The PDK used here is IHP SG13G2 with a modified .lib file: the timing, capacitance and power values were changed, while the .lef, .gds and wire RC files are unchanged. All results below are for the modified .lib, and differ from what the original PDK gives.

### src/rtl/uart_rx_fifo.sv
// UART receiver: 2-flop synchroniser, oversampling frame FSM with framing/break handling, show-ahead FIFO.
// Define UART_RX_PARITY_EN to receive and check an even parity bit after the data bits.
module uart_rx_fifo #(
  parameter int unsigned CLKS_PER_BIT = 868,
  parameter int unsigned DATA_BITS    = 8,
  parameter int unsigned FIFO_DEPTH   = 16
) (
  input  logic                          clk,
  input  logic                          reset,
  input  logic                          rx_serial,
  input  logic                          rx_ready,
  input  logic                          err_clear,
  output logic                          rx_valid,
  output logic [DATA_BITS-1:0]          rx_data,
  output logic [DATA_BITS-1:0]          last_byte,
  output logic                          byte_strobe,
  output logic [$clog2(FIFO_DEPTH):0]   fifo_count,
  output logic                          overflow,
  output logic                          frame_error,
  output logic                          parity_error
);

  localparam int unsigned CNT_W = $clog2(CLKS_PER_BIT);
  localparam int unsigned BIT_W = $clog2(DATA_BITS);
  localparam int unsigned AW    = $clog2(FIFO_DEPTH);
  localparam int unsigned CW    = AW + 1;
  localparam int unsigned HALF  = (CLKS_PER_BIT - 1) / 2;
  localparam int unsigned LAST  = CLKS_PER_BIT - 1;

  typedef enum logic [2:0] {
    S_IDLE, S_START, S_DATA, S_PARITY, S_STOP, S_BREAK
  } state_e;

  state_e               state_q, state_d;
  logic                 sync1_q, rxs_q;
  logic [CNT_W-1:0]     cnt_q, cnt_d;
  logic [BIT_W-1:0]     bit_q, bit_d;
  logic [DATA_BITS-1:0] shift_q, shift_d;
  logic                 good_c, ferr_c;
`ifdef UART_RX_PARITY_EN
  logic                 par_bad_q, par_bad_d;
  logic                 perr_c;
  logic                 parity_error_q;
`endif

  logic [DATA_BITS-1:0] mem_q [FIFO_DEPTH];
  logic [AW-1:0]        wr_ptr_q, rd_ptr_q;
  logic [CW-1:0]        count_q, count_d;
  logic                 rx_valid_q, byte_strobe_q;
  logic [DATA_BITS-1:0] last_byte_q;
  logic                 overflow_q, frame_error_q;
  logic                 full_c, pop_c, push_c, drop_c;

  // Synchroniser and FSM state register
  always_ff @(posedge clk or posedge reset) begin
    if (reset) begin
      sync1_q <= 1'b1;
      rxs_q   <= 1'b1;
      state_q <= S_IDLE;
      cnt_q   <= '0;
      bit_q   <= '0;
      shift_q <= '0;
`ifdef UART_RX_PARITY_EN
      par_bad_q <= 1'b0;
`endif
    end else begin
      sync1_q <= rx_serial;
      rxs_q   <= sync1_q;
      state_q <= state_d;
      cnt_q   <= cnt_d;
      bit_q   <= bit_d;
      shift_q <= shift_d;
`ifdef UART_RX_PARITY_EN
      par_bad_q <= par_bad_d;
`endif
    end
  end

  // Next-state: bit timing counts from mid-start so every later sample lands mid-bit
  always_comb begin
    state_d = state_q;
    cnt_d   = cnt_q + CNT_W'(1);
    bit_d   = bit_q;
    shift_d = shift_q;
`ifdef UART_RX_PARITY_EN
    par_bad_d = par_bad_q;
`endif
    case (state_q)
      S_IDLE: begin
        cnt_d = '0;
        if (!rxs_q) state_d = S_START;
      end
      S_START: begin
        if (cnt_q == CNT_W'(HALF)) begin
          cnt_d   = '0;
          bit_d   = '0;
          state_d = rxs_q ? S_IDLE : S_DATA;
        end
      end
      S_DATA: begin
        if (cnt_q == CNT_W'(LAST)) begin
          cnt_d          = '0;
          shift_d[bit_q] = rxs_q;
          if (bit_q == BIT_W'(DATA_BITS - 1)) begin
`ifdef UART_RX_PARITY_EN
            state_d = S_PARITY;
`else
            state_d = S_STOP;
`endif
          end else begin
            bit_d = bit_q + BIT_W'(1);
          end
        end
      end
`ifdef UART_RX_PARITY_EN
      S_PARITY: begin
        if (cnt_q == CNT_W'(LAST)) begin
          cnt_d     = '0;
          par_bad_d = ^{shift_q, rxs_q};
          state_d   = S_STOP;
        end
      end
`endif
      S_STOP: begin
        if (cnt_q == CNT_W'(LAST)) begin
          cnt_d   = '0;
          state_d = rxs_q ? S_IDLE : S_BREAK;
        end
      end
      S_BREAK: begin
        cnt_d = '0;
        if (rxs_q) state_d = S_IDLE;
      end
      default: state_d = S_IDLE;
    endcase
  end

  // Frame outcome events
  always_comb begin
    good_c = 1'b0;
    ferr_c = 1'b0;
`ifdef UART_RX_PARITY_EN
    perr_c = 1'b0;
`endif
    if (cnt_q == CNT_W'(LAST)) begin
      case (state_q)
        S_STOP: begin
          if (rxs_q) begin
`ifdef UART_RX_PARITY_EN
            good_c = ~par_bad_q;
`else
            good_c = 1'b1;
`endif
          end else begin
            ferr_c = 1'b1;
          end
        end
`ifdef UART_RX_PARITY_EN
        S_PARITY: perr_c = ^{shift_q, rxs_q};
`endif
        default: ;
      endcase
    end
  end

  // FIFO control: a pop frees the slot a full-FIFO push writes into
  always_comb begin
    full_c  = (count_q == CW'(FIFO_DEPTH));
    pop_c   = rx_valid_q & rx_ready;
    push_c  = good_c & (~full_c | pop_c);
    drop_c  = good_c & full_c & ~pop_c;
    count_d = count_q + CW'(push_c) - CW'(pop_c);
  end

  always_ff @(posedge clk) begin
    if (push_c) mem_q[wr_ptr_q] <= shift_q;
  end

  always_ff @(posedge clk or posedge reset) begin
    if (reset) begin
      wr_ptr_q      <= '0;
      rd_ptr_q      <= '0;
      count_q       <= '0;
      rx_valid_q    <= 1'b0;
      byte_strobe_q <= 1'b0;
      last_byte_q   <= '0;
      overflow_q    <= 1'b0;
      frame_error_q <= 1'b0;
`ifdef UART_RX_PARITY_EN
      parity_error_q <= 1'b0;
`endif
    end else begin
      if (push_c) wr_ptr_q <= wr_ptr_q + AW'(1);
      if (pop_c)  rd_ptr_q <= rd_ptr_q + AW'(1);
      count_q       <= count_d;
      rx_valid_q    <= (count_d != '0);
      byte_strobe_q <= good_c;
      if (good_c) last_byte_q <= shift_q;
      overflow_q    <= (overflow_q & ~err_clear) | drop_c;
      frame_error_q <= (frame_error_q & ~err_clear) | ferr_c;
`ifdef UART_RX_PARITY_EN
      parity_error_q <= (parity_error_q & ~err_clear) | perr_c;
`endif
    end
  end

  assign rx_valid    = rx_valid_q;
  assign rx_data     = rx_valid_q ? mem_q[rd_ptr_q] : '0;
  assign last_byte   = last_byte_q;
  assign byte_strobe = byte_strobe_q;
  assign fifo_count  = count_q;
  assign overflow    = overflow_q;
  assign frame_error = frame_error_q;
`ifdef UART_RX_PARITY_EN
  assign parity_error = parity_error_q;
`else
  assign parity_error = 1'b0;
`endif

endmodule

### config.mk
export PLATFORM = ihp-sg13g2
export DESIGN_NAME = uart_rx_fifo
export DESIGN_NICKNAME = d
export VERILOG_FILES = /design/src/rtl/uart_rx_fifo.sv
export SDC_FILE = /design/constraint.sdc
export NUM_CORES = 1
export LEC_CHECK = 0
export ABC_CLOCK_PERIOD_IN_PS = 1300
export BUFFER_PORTS_ARGS = -buffer_cell sg13g2_buf_2
export CORE_MARGIN = 30
export CORE_UTILIZATION = 40
export CTS_BUF_LIST = sg13g2_buf_8
export CTS_CLUSTER_SIZE = 8
export DETAILED_ROUTE_END_ITERATION = 16
export LIB_FILES = /design/modified/sg13g2_stdcell_typ_1p20V_25C.lib
export PLACE_DENSITY = 0.64
export SYNTH_ARGS = -nofsm -noshare
export SYNTH_HDL_FRONTEND = slang
export SYNTH_SLANG_ARGS = --single-unit
### constraint.sdc
create_clock -name clk -period 1.3 [get_ports clk]
set_input_delay 0.13 -clock clk [delete_from_list [all_inputs] [get_ports clk]]
set_output_delay 0.13 -clock clk [all_outputs]
set_load 0.02 [all_outputs]
### ihp-sg13g2_excerpts/config.mk
# Some lines of ihp-sg13g2/config.mk
# The design's config.mk overrides what is set with ?=.
export DONT_USE_CELLS += \
sg13g2_lgcp_1 \
sg13g2_sighold \
sg13g2_slgcp_1 \
sg13g2_dfrbp_2
export IO_PLACER_V ?= Metal2
export IO_PLACER_H ?= Metal3
export MIN_ROUTING_LAYER    ?= Metal2
export MAX_ROUTING_LAYER    ?= Metal5
### ihp-sg13g2_excerpts/tech.lef
# Some lines of ihp-sg13g2/lef/sg13g2_tech.lef
LAYER Metal2
  TYPE ROUTING ;
  DIRECTION VERTICAL ;
  PITCH 0.48 ;
  WIDTH 0.20 ;
END Metal2
LAYER Metal3
  TYPE ROUTING ;
  DIRECTION HORIZONTAL ;
  PITCH 0.42 ;
  WIDTH 0.20 ;
END Metal3
LAYER Metal4
  TYPE ROUTING ;
  DIRECTION VERTICAL ;
  PITCH 0.48 ;
  WIDTH 0.20 ;
END Metal4
LAYER Metal5
  TYPE ROUTING ;
  DIRECTION HORIZONTAL ;
  PITCH 0.42 ;
  WIDTH 0.20 ;
END Metal5
# Some lines of ihp-sg13g2/lef/sg13g2_stdcell.lef
SITE CoreSite
  CLASS CORE ;
  SIZE 0.48 BY 3.78 ;
END CoreSite
### ihp-sg13g2_excerpts/setRC.tcl
# Some lines of ihp-sg13g2/setRC.tcl
# Resistance in kohm and capacitance in pF, per um of wire. Final timing uses extracted values instead.
set_layer_rc -layer Metal2 -resistance 2.53519E-03 -capacitance 1.69121E-04
set_layer_rc -layer Metal3 -resistance 1.54329E-03 -capacitance 1.82832E-04
set_layer_rc -layer Metal4 -resistance 6.31424E-04 -capacitance 1.66454E-04
set_layer_rc -layer Metal5 -resistance 6.84051E-04 -capacitance 8.57431E-05
set_wire_rc -signal -resistance 2.07259E-03 -capacitance 1.73072E-04
set_wire_rc -clock -resistance 2.48603E-03 -capacitance 1.44812E-04
### ihp-sg13g2_excerpts/modified/cells.lib
/* Modified .lib (not the original IHP SG13G2 values) */
/* Excerpt of the modified library that the flow read. Cells: for some kinds of gate, the type with
   the most total area after synthesis. Some cells of the worst setup path after layout are
   included. Delay tables are given for some arcs of that path, cut to the rows and columns near its
   slews and loads. Where several tables fit an arc's edges, the slowest sets its delay; tables that
   set no delay on this path are left out. Further tables are examples, with their first few index
   points only. Everything else is left out. */
/* /design/modified/sg13g2_stdcell_typ_1p20V_25C.lib (modified) */
library (sg13g2_stdcell_typ_1p20V_25C) {
  delay_model : table_lookup;
  capacitive_load_unit (1,pf);
  leakage_power_unit : "1pW";
  time_unit : "1ns";
  voltage_unit : "1V";
  nom_voltage : 1.2;
  power_lut_template (POWER_7x7ds1) {
    variable_1 : input_transition_time;
    variable_2 : total_output_net_capacitance;
  }
  lu_table_template (TIMING_DELAY_7x7ds1) {
    variable_1 : input_net_transition;
    variable_2 : total_output_net_capacitance;
  }
  power_lut_template (passive_POWER_7x1ds1) {
    variable_1 : input_transition_time;
  }
  cell (sg13g2_a21oi_1) {
    area : 9.072;
    cell_leakage_power : 168.281;
    pin (Y) {
      direction : "output";
      function : "!((A1*A2)+B1)";
      max_capacitance : 0.3;
      timing () {
        related_pin : "A1";
        timing_sense : negative_unate;
        timing_type : combinational;
        cell_rise (TIMING_DELAY_7x7ds1) {
          index_1 ("0.0186, 0.0966, 0.174");
          index_2 ("0.001, 0.0234");
          values ( \
            "0.0417501, 0.159046", \
            "0.0646565, 0.187934", \
            "0.0771956, 0.212222" \
          );
        }
      }
    }
    pin (A1) {
      direction : "input";
      capacitance : 0.00250155;
      rise_capacitance : 0.00247831;
      fall_capacitance : 0.00252479;
    }
    pin (A2) {
      direction : "input";
      capacitance : 0.00253108;
      rise_capacitance : 0.00256953;
      fall_capacitance : 0.00249262;
    }
    pin (B1) {
      direction : "input";
      capacitance : 0.00238898;
      rise_capacitance : 0.0024475;
      fall_capacitance : 0.00233047;
    }
  }
  cell (sg13g2_and2_1) {
    area : 9.072;
    cell_leakage_power : 222.928;
    pin (X) {
      direction : "output";
      function : "(A*B)";
      max_capacitance : 0.3;
      timing () {
        related_pin : "B";
        timing_sense : positive_unate;
        timing_type : combinational;
        cell_fall (TIMING_DELAY_7x7ds1) {
          index_1 ("0.0186, 0.0966, 0.174");
          index_2 ("0.001, 0.0234");
          values ( \
            "0.0436258, 0.0837552", \
            "0.0691298, 0.110062", \
            "0.085812, 0.127701" \
          );
        }
      }
    }
    pin (A) {
      direction : "input";
      capacitance : 0.00226288;
      rise_capacitance : 0.00226449;
      fall_capacitance : 0.00226126;
    }
    pin (B) {
      direction : "input";
      capacitance : 0.00225715;
      rise_capacitance : 0.00230465;
      fall_capacitance : 0.00220964;
    }
  }
  cell (sg13g2_buf_1) {
    area : 7.2576;
    cell_leakage_power : 146.722;
    pin (X) {
      direction : "output";
      function : "A";
      max_capacitance : 0.3;
      internal_power () {
        related_pin : "A";
        rise_power (POWER_7x7ds1) {
          index_1 ("0.0186, 0.0966");
          index_2 ("0.001, 0.0234");
          values ( \
            "0.00720017, 0.00771677", \
            "0.00685824, 0.00728168" \
          );
        }
      }
    }
    pin (A) {
      direction : "input";
      capacitance : 0.00158437;
      rise_capacitance : 0.00160491;
      fall_capacitance : 0.00156383;
    }
  }
  cell (sg13g2_buf_2) {
    area : 9.072;
    pin (X) {
      direction : "output";
      function : "A";
      max_capacitance : 0.6;
      timing () {
        related_pin : "A";
        timing_sense : positive_unate;
        timing_type : combinational;
        cell_fall (TIMING_DELAY_7x7ds1) {
          index_1 ("0.0186, 0.0966");
          index_2 ("0.001, 0.0468, 0.078");
          values ( \
            "0.0598267, 0.120117, 0.154552", \
            "0.0953821, 0.156946, 0.191465" \
          );
        }
      }
    }
    pin (A) {
      direction : "input";
      capacitance : 0.00183348;
      rise_capacitance : 0.0018641;
      fall_capacitance : 0.00180286;
    }
  }
  cell (sg13g2_buf_8) {
    area : 23.5872;
    pin (X) {
      direction : "output";
      function : "A";
      max_capacitance : 2.4;
      timing () {
        related_pin : "A";
        timing_sense : positive_unate;
        timing_type : combinational;
        cell_rise (TIMING_DELAY_7x7ds1) {
          index_1 ("0.0186, 0.0966, 0.174");
          index_2 ("0.001, 0.1872, 0.312");
          values ( \
            "0.054753, 0.126137, 0.169126", \
            "0.0918049, 0.164341, 0.207185", \
            "0.11591, 0.190371, 0.233122" \
          );
        }
      }
    }
    pin (A) {
      direction : "input";
      capacitance : 0.00599605;
      rise_capacitance : 0.0060962;
      fall_capacitance : 0.0058959;
    }
  }
  cell (sg13g2_dfrbpq_1) {
    area : 48.9888;
    cell_leakage_power : 566.673;
    pin (Q) {
      direction : "output";
      function : "IQ";
      max_capacitance : 0.3;
    }
    pin (CLK) {
      direction : "input";
      capacitance : 0.00243732;
      rise_capacitance : 0.00261303;
      fall_capacitance : 0.00223232;
      internal_power () {
        rise_power (passive_POWER_7x1ds1) {
          index_1 ("0.0186, 0.0966, 0.174");
          values ( \
            "0.0112677, 0.0108737, 0.0109006" \
          );
        }
      }
    }
    pin (D) {
      direction : "input";
      capacitance : 0.00124927;
      rise_capacitance : 0.00124039;
      fall_capacitance : 0.00125815;
    }
    pin (RESET_B) {
      direction : "input";
      capacitance : 0.00447626;
      rise_capacitance : 0.004485;
      fall_capacitance : 0.00446897;
    }
    ff (IQ,IQN) {
      clear : "RESET_B'";
      clocked_on : "CLK";
      next_state : "D";
    }
  }
  cell (sg13g2_dfrbpq_2) {
    area : 50.8032;
    pin (Q) {
      direction : "output";
      function : "IQ";
      max_capacitance : 0.6;
      timing () {
        related_pin : "CLK";
        timing_sense : non_unate;
        timing_type : rising_edge;
        cell_rise (TIMING_DELAY_7x7ds1) {
          index_1 ("0.0186, 0.0966, 0.174");
          index_2 ("0.001, 0.0468");
          values ( \
            "0.150731, 0.215321", \
            "0.184525, 0.249107", \
            "0.207644, 0.27221" \
          );
        }
      }
    }
    pin (CLK) {
      direction : "input";
      capacitance : 0.00244557;
      rise_capacitance : 0.00262158;
      fall_capacitance : 0.00224022;
    }
    pin (D) {
      direction : "input";
      capacitance : 0.00125249;
      rise_capacitance : 0.00124373;
      fall_capacitance : 0.00126125;
    }
    pin (RESET_B) {
      direction : "input";
      capacitance : 0.00451503;
      rise_capacitance : 0.00452415;
      fall_capacitance : 0.00450744;
    }
    ff (IQ,IQN) {
      clear : "RESET_B'";
      clocked_on : "CLK";
      next_state : "D";
    }
  }
  cell (sg13g2_inv_1) {
    area : 5.4432;
    cell_leakage_power : 93.8748;
    pin (Y) {
      direction : "output";
      function : "!(A)";
      max_capacitance : 0.3;
      timing () {
        related_pin : "A";
        timing_sense : negative_unate;
        timing_type : combinational;
        cell_rise (TIMING_DELAY_7x7ds1) {
          index_1 ("0.0186, 0.0966, 0.174");
          index_2 ("0.001, 0.0234");
          values ( \
            "0.0199478, 0.08235", \
            "0.0386384, 0.123558", \
            "0.0479755, 0.156199" \
          );
        }
      }
    }
    pin (A) {
      direction : "input";
      capacitance : 0.00217926;
      rise_capacitance : 0.00221859;
      fall_capacitance : 0.00213994;
    }
  }
  cell (sg13g2_mux2_1) {
    area : 18.144;
    cell_leakage_power : 445.874;
    pin (X) {
      direction : "output";
      function : "(!S*A0)+(S*A1)";
      max_capacitance : 0.3;
      internal_power () {
        related_pin : "S";
        rise_power (POWER_7x7ds1) {
          index_1 ("0.0186, 0.0966");
          index_2 ("0.001, 0.0234, 0.039");
          values ( \
            "0.0103475, 0.0107814, 0.0108128", \
            "0.0102434, 0.0106553, 0.0107218" \
          );
        }
      }
    }
    pin (A0) {
      direction : "input";
      capacitance : 0.00222444;
      rise_capacitance : 0.00225841;
      fall_capacitance : 0.00219046;
    }
    pin (A1) {
      direction : "input";
      capacitance : 0.00230769;
      rise_capacitance : 0.00234152;
      fall_capacitance : 0.00227386;
    }
    pin (S) {
      direction : "input";
      capacitance : 0.00404025;
      rise_capacitance : 0.00407727;
      fall_capacitance : 0.00400322;
    }
  }
  cell (sg13g2_mux4_1) {
    area : 38.1024;
    pin (X) {
      direction : "output";
      function : "(A0*(!S0*!S1))+(A1*(S0*!S1))+(A2*(!S0*S1))+(A3*(S0*S1))";
      max_capacitance : 0.3;
      timing () {
        related_pin : "A3";
        timing_sense : positive_unate;
        timing_type : combinational;
        cell_fall (TIMING_DELAY_7x7ds1) {
          index_1 ("0.0186, 0.0966, 0.174");
          index_2 ("0.001, 0.0234");
          values ( \
            "0.130451, 0.191969", \
            "0.153693, 0.215104", \
            "0.172631, 0.234457" \
          );
        }
      }
      timing () {
        related_pin : "S0";
        timing_sense : negative_unate;
        timing_type : combinational;
        when : "(A2 * !A3 * S1)";
        cell_fall (TIMING_DELAY_7x7ds1) {
          index_1 ("0.0186, 0.0966, 0.174");
          index_2 ("0.001, 0.0234");
          values ( \
            "0.148075, 0.209592", \
            "0.178165, 0.239576", \
            "0.197361, 0.258704" \
          );
        }
      }
    }
    pin (A0) {
      direction : "input";
      capacitance : 0.00222592;
      rise_capacitance : 0.0022607;
      fall_capacitance : 0.00219114;
    }
    pin (A1) {
      direction : "input";
      capacitance : 0.00220779;
      rise_capacitance : 0.00224044;
      fall_capacitance : 0.00217515;
    }
    pin (A2) {
      direction : "input";
      capacitance : 0.00222484;
      rise_capacitance : 0.00225824;
      fall_capacitance : 0.00219144;
    }
    pin (A3) {
      direction : "input";
      capacitance : 0.00227425;
      rise_capacitance : 0.00230671;
      fall_capacitance : 0.00224178;
    }
    pin (S0) {
      direction : "input";
      capacitance : 0.00659902;
      rise_capacitance : 0.00786453;
      fall_capacitance : 0.00533352;
    }
    pin (S1) {
      direction : "input";
      capacitance : 0.00401444;
      rise_capacitance : 0.00405864;
      fall_capacitance : 0.00397024;
    }
  }
  cell (sg13g2_nand4_1) {
    area : 10.8864;
    cell_leakage_power : 167.576;
    pin (Y) {
      direction : "output";
      function : "!(A*B*C*D)";
      max_capacitance : 0.3;
      timing () {
        related_pin : "A";
        timing_sense : negative_unate;
        timing_type : combinational;
        cell_rise (TIMING_DELAY_7x7ds1) {
          index_1 ("0.0186, 0.0966");
          index_2 ("0.001, 0.0234, 0.039");
          values ( \
            "0.0152625, 0.0508213, 0.0750338", \
            "0.0294142, 0.0750389, 0.0999824" \
          );
        }
      }
    }
    pin (A) {
      direction : "input";
      capacitance : 0.00295716;
      rise_capacitance : 0.00298954;
      fall_capacitance : 0.00292477;
    }
    pin (B) {
      direction : "input";
      capacitance : 0.00310065;
      rise_capacitance : 0.00320019;
      fall_capacitance : 0.0030011;
    }
    pin (C) {
      direction : "input";
      capacitance : 0.00311994;
      rise_capacitance : 0.00323257;
      fall_capacitance : 0.00300731;
    }
    pin (D) {
      direction : "input";
      capacitance : 0.00308932;
      rise_capacitance : 0.00321491;
      fall_capacitance : 0.00296374;
    }
  }
  cell (sg13g2_nor2_1) {
    area : 7.2576;
    cell_leakage_power : 92.8743;
    pin (Y) {
      direction : "output";
      function : "!(A+B)";
      max_capacitance : 0.3;
      timing () {
        related_pin : "A";
        timing_sense : negative_unate;
        timing_type : combinational;
        cell_rise (TIMING_DELAY_7x7ds1) {
          index_1 ("0.0186, 0.0966");
          index_2 ("0.001, 0.0234, 0.039");
          values ( \
            "0.0260077, 0.107209, 0.162872", \
            "0.0406786, 0.126505, 0.182355" \
          );
        }
      }
    }
    pin (A) {
      direction : "input";
      capacitance : 0.0022501;
      rise_capacitance : 0.00222901;
      fall_capacitance : 0.00227119;
    }
    pin (B) {
      direction : "input";
      capacitance : 0.0021601;
      rise_capacitance : 0.00221465;
      fall_capacitance : 0.00210555;
    }
  }
  cell (sg13g2_o21ai_1) {
    area : 9.072;
    cell_leakage_power : 170.964;
    pin (Y) {
      direction : "output";
      function : "!((A1+A2)*B1)";
      max_capacitance : 0.3;
      timing () {
        related_pin : "A1";
        timing_sense : negative_unate;
        timing_type : combinational;
        cell_rise (TIMING_DELAY_7x7ds1) {
          index_1 ("0.0186, 0.0966, 0.174");
          index_2 ("0.001, 0.0234, 0.039");
          values ( \
            "0.0360944, 0.120759, 0.178731", \
            "0.0514881, 0.138257, 0.196383", \
            "0.0614974, 0.153233, 0.211571" \
          );
        }
      }
    }
    pin (A1) {
      direction : "input";
      capacitance : 0.00340527;
      rise_capacitance : 0.00349882;
      fall_capacitance : 0.00331171;
    }
    pin (A2) {
      direction : "input";
      capacitance : 0.00337401;
      rise_capacitance : 0.00356282;
      fall_capacitance : 0.0031852;
    }
    pin (B1) {
      direction : "input";
      capacitance : 0.00324173;
      rise_capacitance : 0.00333262;
      fall_capacitance : 0.00315084;
    }
  }
  cell (sg13g2_or4_1) {
    area : 14.5152;
    cell_leakage_power : 215.95;
    pin (X) {
      direction : "output";
      function : "(A+B+C+D)";
      max_capacitance : 0.3;
      timing () {
        related_pin : "A";
        timing_sense : positive_unate;
        timing_type : combinational;
        cell_rise (TIMING_DELAY_7x7ds1) {
          index_1 ("0.0186, 0.0966, 0.174");
          index_2 ("0.001, 0.0234, 0.039");
          values ( \
            "0.0601195, 0.1221, 0.161425", \
            "0.0984607, 0.160305, 0.199643", \
            "0.124955, 0.187899, 0.227093" \
          );
        }
      }
    }
    pin (A) {
      direction : "input";
      capacitance : 0.00251021;
      rise_capacitance : 0.00252299;
      fall_capacitance : 0.00249744;
    }
    pin (B) {
      direction : "input";
      capacitance : 0.00242224;
      rise_capacitance : 0.00245628;
      fall_capacitance : 0.0023882;
    }
    pin (C) {
      direction : "input";
      capacitance : 0.00239046;
      rise_capacitance : 0.00243991;
      fall_capacitance : 0.00234102;
    }
    pin (D) {
      direction : "input";
      capacitance : 0.00231082;
      rise_capacitance : 0.00241197;
      fall_capacitance : 0.00220967;
    }
  }
  cell (sg13g2_tiehi) {
    area : 7.2576;
    cell_leakage_power : 73.1633;
    pin (L_HI) {
      direction : "output";
      function : "1";
    }
  }
  cell (sg13g2_xnor2_1) {
    area : 14.5152;
    cell_leakage_power : 173.343;
    pin (Y) {
      direction : "output";
      function : "!(A^B)";
      max_capacitance : 0.3;
      timing () {
        related_pin : "A";
        timing_sense : non_unate;
        timing_type : combinational;
        cell_rise (TIMING_DELAY_7x7ds1) {
          index_1 ("0.0186, 0.0966");
          index_2 ("0.001, 0.0234");
          values ( \
            "0.0500444, 0.171502", \
            "0.0753828, 0.201096" \
          );
        }
      }
    }
    pin (A) {
      direction : "input";
      capacitance : 0.00517205;
      rise_capacitance : 0.00520258;
      fall_capacitance : 0.00514151;
    }
    pin (B) {
      direction : "input";
      capacitance : 0.00468125;
      rise_capacitance : 0.00470084;
      fall_capacitance : 0.00466165;
    }
  }
}
# results with the modified .lib
# Yosys cells after proc, flatten, opt, wreduce, memory -nomap -nowiden

Memory sizes are Yosys's and may differ from the RTL's.
Index checks and enable logic that the tools add are counted.

Bits in writable memories: 128
Logic and storage cells: 87
Memories kept: 1
Register bits: 51
Input bits: 5
Latch bits: 0
Bits in read-only memories: 0

Add/subtract/negate cells: 6
Equal/unequal tests: 15
Muxes and demuxes: 28
Shift-type cells: 0
Multiply operators: 0
Reduce and logical (&&, ||, !) cells: 9
$lt $le $gt $ge: 2
Bitwise operators: 12
Divide/modulo/power cells: 0

Memories:

| memory | words | bits a word | rd ports | clocked after memory_dff | write ports | line | RTL |
|---|---|---|---|---|---|---|---|
| mem_q  | 16    | 8           | 1        | 0                        | 1           | 46   | `logic [DATA_BITS-1:0] mem_q [FIFO_DEPTH];` |

Operators with widths:

| operator                                                             | count |
|---|---|
| 3-bit two-way mux                                                    | 10 |
| 10-bit case mux with 3 select lines                                  | 1 |
| 10-bit two-way mux                                                   | 2 |
| 3-bit case mux with 5 select lines                                   | 1 |
| 2-bit inequality test, second input constant                         | 7 |
| 10-bit by 1-bit adder with 10-bit output, second input constant      | 1 |
| 10-bit == test, second input constant                                | 1 |
| 10-bit by 9-bit == test with 1-bit output, second input constant     | 1 |
| 3-bit == test, second input constant                                 | 3 |
| 1-bit two-way mux                                                    | 9 |
| 4-bit by 1-bit adder with 4-bit output, second input constant        | 2 |
| 8-bit bitwise mux                                                    | 1 |
| 8-bit two-way mux                                                    | 1 |
| 1-bit AND                                                            | 6 |
| 3-bit case mux with 2 select lines                                   | 1 |
| 6-bit AND reduction                                                  | 1 |
| 5-bit by 1-bit adder with 5-bit output                               | 1 |
| 5-bit == test, second input constant                                 | 1 |
| 5-bit nonzero test                                                   | 1 |
| 5-bit by 1-bit subtractor with 5-bit output                          | 1 |
| 3-bit by 4-bit < comparator with 1-bit output, second input constant | 1 |
| 4-bit AND reduction                                                  | 1 |
| 2-bit OR reduction                                                   | 2 |
| 3-bit by 1-bit adder with 3-bit output, second input constant        | 1 |
| other kinds (11)                                                     | 15 |

# Depth between registers and ports, before layout

Depth after elaboration: 7
Mapped depth: 9
Depth with buffers taken out: 5

# Worst setup path after synthesis

Ideal clock, no wire load.

Path kind: register -> output
Start: reg rd_ptr_q[0]
End: out rx_data[0]
Slack: 0.275 ns
Stages on the path, launching flop included: 6
Arrival: 0.895 ns
Path buffers: 2
Cells stage by stage: dfrbpq_1 -> buf_2 -> buf_2 -> mux4_1 -> mux4_1 -> and2_1

Word-level cells in the longest chain between the ends: 2

RTL lines:

| item                     | line | RTL |
|---|---|---|
| start: declaration       | 47   | `logic [AW-1:0] wr_ptr_q, rd_ptr_q;` |
| start signal: assignment | 194  | `if (pop_c) rd_ptr_q <= rd_ptr_q + AW'(1);` |
| memory 16 x 8 bit        | --   |  |
| 8-bit two-way mux        | 208  | `assign rx_data = rx_valid_q ? mem_q[rd_ptr_q] : '0;` |
| end: declaration         | 14   | `output logic [DATA_BITS-1:0] rx_data,` |

Every way passes these cells.

# Final worst setup path

Start: reg rd_ptr_q[0]
End: out rx_data[5]

Same word-level chain as after synthesis.

# Cells and area after synthesis, for the excerpt's cell types

Instances and area:

| cell             | count | total area (um^2) |
|---|---|---|
| dfrbpq_1         | 179   | 8,769.0 |
| mux2_1           | 148   | 2,685.3 |
| mux4_1           | 40    | 1,524.1 |
| buf_1            | 39    | 283.0 |
| buf_8            | 12    | 283.0 |
| xnor2_1          | 15    | 217.7 |
| nor2_1           | 29    | 210.5 |
| nand4_1          | 16    | 174.2 |
| o21ai_1          | 15    | 136.1 |
| and2_1           | 14    | 127.0 |
| buf_2            | 14    | 127.0 |
| inv_1            | 15    | 81.6 |
| or4_1            | 5     | 72.6 |
| a21oi_1          | 5     | 45.4 |
| tiehi            | 1     | 7.3 |
| other types (19) | 111   | 1,226.5 |
| all cells        | 658   | 15,970.3 |

# Cell delays on the worst setup path of the routed design

Extracted parasitics: loads include the wires, and delays are computed at the effective capacitance, not at the whole load.

Path kind: register -> output
Clock arrival at the launching flip-flop: 0.2649 ns

Arc by arc:

| cell     | arc      | edge in and out | input wire delay (ns) | slew at the input (ns) | load (pF) | cell delay (ns) | arrival at the output (ns) |
|---|---|---|---|---|---|---|---|
| dfrbpq_2 | CLK to Q | rise to rise    | 0.0000                | 0.0248                 | 0.0178    | 0.1769          | 0.4419 |
| buf_8    | A to X   | rise to rise    | 0.0002                | 0.0438                 | 0.0868    | 0.0985          | 0.5405 |
| buf_8    | A to X   | rise to rise    | 0.0024                | 0.0546                 | 0.0522    | 0.0913          | 0.6342 |
| mux4_1   | S0 to X  | rise to fall    | 0.0008                | 0.0383                 | 0.0083    | 0.1756          | 0.8105 |
| mux4_1   | A3 to X  | fall to fall    | 0.0001                | 0.0401                 | 0.0048    | 0.1473          | 0.9580 |
| and2_1   | B to X   | fall to fall    | 0.0000                | 0.0340                 | 0.0050    | 0.0559          | 1.0139 |
| buf_2    | A to X   | fall to fall    | 0.0001                | 0.0220                 | 0.0235    | 0.0906          | 1.1046 |

Arrival: 1.1051 ns
Required time: 1.1700 ns
Slack: 0.0649 ns

# results with the modified .lib
==> run metrics <==
status=finished, violations left; violated checks=fanout limit; Worst Skew=0.00478 ns; crit path DAT=1.11 ns; Port-buffer cells=29; Ports=31; sequential fraction of the synthesis area=54.9%; initial antenna violation count=0; FF+latch count, synth=179; Cells on Worst Hold Path=3; Die Footprint=67500 µm²; crit path max fanout=8; Initial Util=40.8%; WL Metal3=12000 µm; endpoints failing setup=0; ant diodes=0; Layout Utilization=46.9%; Max Clock Freq=810 MHz; Post-DP HPWL=19600 µm; Metal4 global-route usage=0%; Syn Inst Count=658; Final Hold Viols=0; CTS max path bufs=3; DRT Metal2 WL=14000 µm; Worst-Margin Slew=0.462 ns; Metal2 Use GR=12.3%; Reg clk slew, reported paths=0.02 ns; pre-CTS setup slack=0.114 ns; chip width=260 µm; clk sinks=179; Synth Flop Type=dfrbpq_1; slack of the critical path=0.0649 ns; busiest grt layer=Metal2; Max-cap violations=0; Layout area overhead=14.9%; n_taps=0; WS Path Type=reg2out; largest area contributor in the netlist=dfrbpq_1; core box area=39200 µm²; Clock Latency Late Sink=0.27 ns; max-fanout violation count=1; Final nets=878; share of cells above drive strength 1=13.3%; synth warn=1; Metal3 Use GR=8.83%; H-tree depth=5; post-route ant nets=0; GPL Wtd Cong=0.482; Cell Pwr Density=871 nW/µm²; Synth area leaders=dfrbpq_1 55%, mux2_1 17%, mux4_1 9.5%; gr ovfl total=0; peak supply drop=19.3 mV; # DRC=0; critical path data required time=1.17 ns; leakage=1800 nW; DRT Pass-1 Iters=4; wire length per cell=29.7 µm; Slew HR=81.6%; clock root cell=buf_8; vias=5286; Tcrit/Tclk final=95.0%; worst reg2reg path depth=7; Starting DRT DRC Count=187; min-delay worst type=in2reg; DR vias/cell=5.98; first-pass GRT wire length=41000 µm; row cnt=52; largest net degree at the start of global routing=17; Final min period=1.24 ns; endpoint type of the worst setup path=primary output; CTS tree=built; number of global-route vias before repair=5758; Distinct cells, synth=34; total track usage=5.20%; max-slew violations=0; Mean Syn Cell Area=24.3 µm²; Die Ht=260 µm; TritonCTS Buffers=49; top cell type's share of synthesized area=54.9%; synthesized area=16000 µm²; Detailed Route WL=26200 µm; CP startpoint kind=flip-flop; Metal4 wire length=222 µm; RSZ-0062 raised after global routing=yes
## final timing paths
check	slack, ns	startpoint	to
setup / recovery	0.06	rd_ptr_q[0]$_DFFE_PP0P_	rx_data[5]
hold / removal	0.04	rx_ready	rd_ptr_q[0]$_DFFE_PP0P_
setup reg to reg	0.10	state_q[1]$_DFFE_PP0P_	mem_q[9][4]$_DFFE_PP_
hold reg to reg	0.17	sync1_q$_DFF_PP1_	rxs_q$_DFF_PP1_
max in group asynchronous	0.73	reset	cnt_q[5]$_DFF_PP0_
min in group asynchronous	0.21	reset	wr_ptr_q[0]$_DFFE_PP0P_
## critical path: stages, from the launching register on
cell and delay, ns:
dfrbpq_2 0.18, buf_8 0.10, buf_8 0.09, mux4_1 0.18
mux4_1 0.15, and2_1 0.06, buf_2 0.09
## power by group
group | total (mW) | internal, mW | switching [mW]
sequential | 8.15 | 7.95 | 0.200
clock | 4.90 | 3.51 | 1.39
combinational | 2.93 | 2.10 | 0.836
total | 16.0 | 13.6 | 2.43
## final cells by class
type	count	area, µm²
tie cells	129	936
clock inverters	13	70.8
multi-input cells	388	6280
fillers	2179	20800
repair buffers	111	1060
flip-flops and latches	179	8770
inverters	15	81.6
clock buffers	49	1160
## placed cells by master, fill, tap and decap left out, drive strengths merged, types with 9 or more instances in the layout
cell / instances
nand2b: 9
nand3: 13
nor3: 13
nand4: 16
inv: 28
tiehi: 128
mux4: 40
mux2: 148
xnor2: 15
buf: 158
dfrbpq: 179
nand2: 21
nor4: 12
o21ai: 15
nor2: 29
and2: 14
## cell families (layout without fill, tap and decap cells)
group | after synthesis | count (layout) | synth area share [%]
mux | 188 | 188 | 26.4
flops | 179 | 179 | 54.9
simple gates | 156 | 156 | 9.70
buf+inv | 89 | 188 | 5.67
compound gates | 22 | 22 | 1.27
xor+xnor | 22 | 22 | 2.00
other cells | 2 | 129 | 0.0909
## cell usage after synthesis, types with 6 or more instances
cell	count
nor3_1	9
buf_8	12
mux2_1	148
mux4_1	40
nor2_1	29
o21ai_1	15
xnor2_1	15
and2_1	14
buf_1	39
nand2_1	19
buf_4	9
buf_2	14
or2_1	6
nand4_1	16
nand3_1	13
inv_1	15
dfrbpq_1	179
xor2_1	7
nand2b_1	7
nor2b_1	8
nor4_1	7
## state kept, by name, indices dropped and copies added (netlist names), 3 cells and up
name / cells
last_byte: 8
cnt_q: 10
state_q: 3
mem_q: 128
bit_q: 3
fifo_count: 5
rd_ptr_q: 4
shift_q: 8
wr_ptr_q: 4
## per-layer routing
layer,up-vias,share of wire (%)
Metal3,38,46
Metal1,2846,-
Metal4,0,0.85
Metal2,2402,53
Metal5,-,0
## timing repair
action                                  CTS  global route
endpoints found under the setup margin    7             8
hold buffers                              2             0
setup buffers                             2             0
gates resized for setup                  20             6
hold endpoints to repair                  3             0
## per-stage QoR
stage	std cells	power (mW)	instance area [µm²]	TNS, ns	hold slack [ns]
detailed placement	819	10.9	16900	0	0.165
finish	884	16.0	18400	0	0.0382
global route	884	16.5	18400	-0.0315	0.0197
CTS	885	16.0	18300	0	0.0189
global placement	819	10.9	16900	0	0.166
floorplan	785	10.6	16900	0	0.164
(Power assumes the default switching activity.)
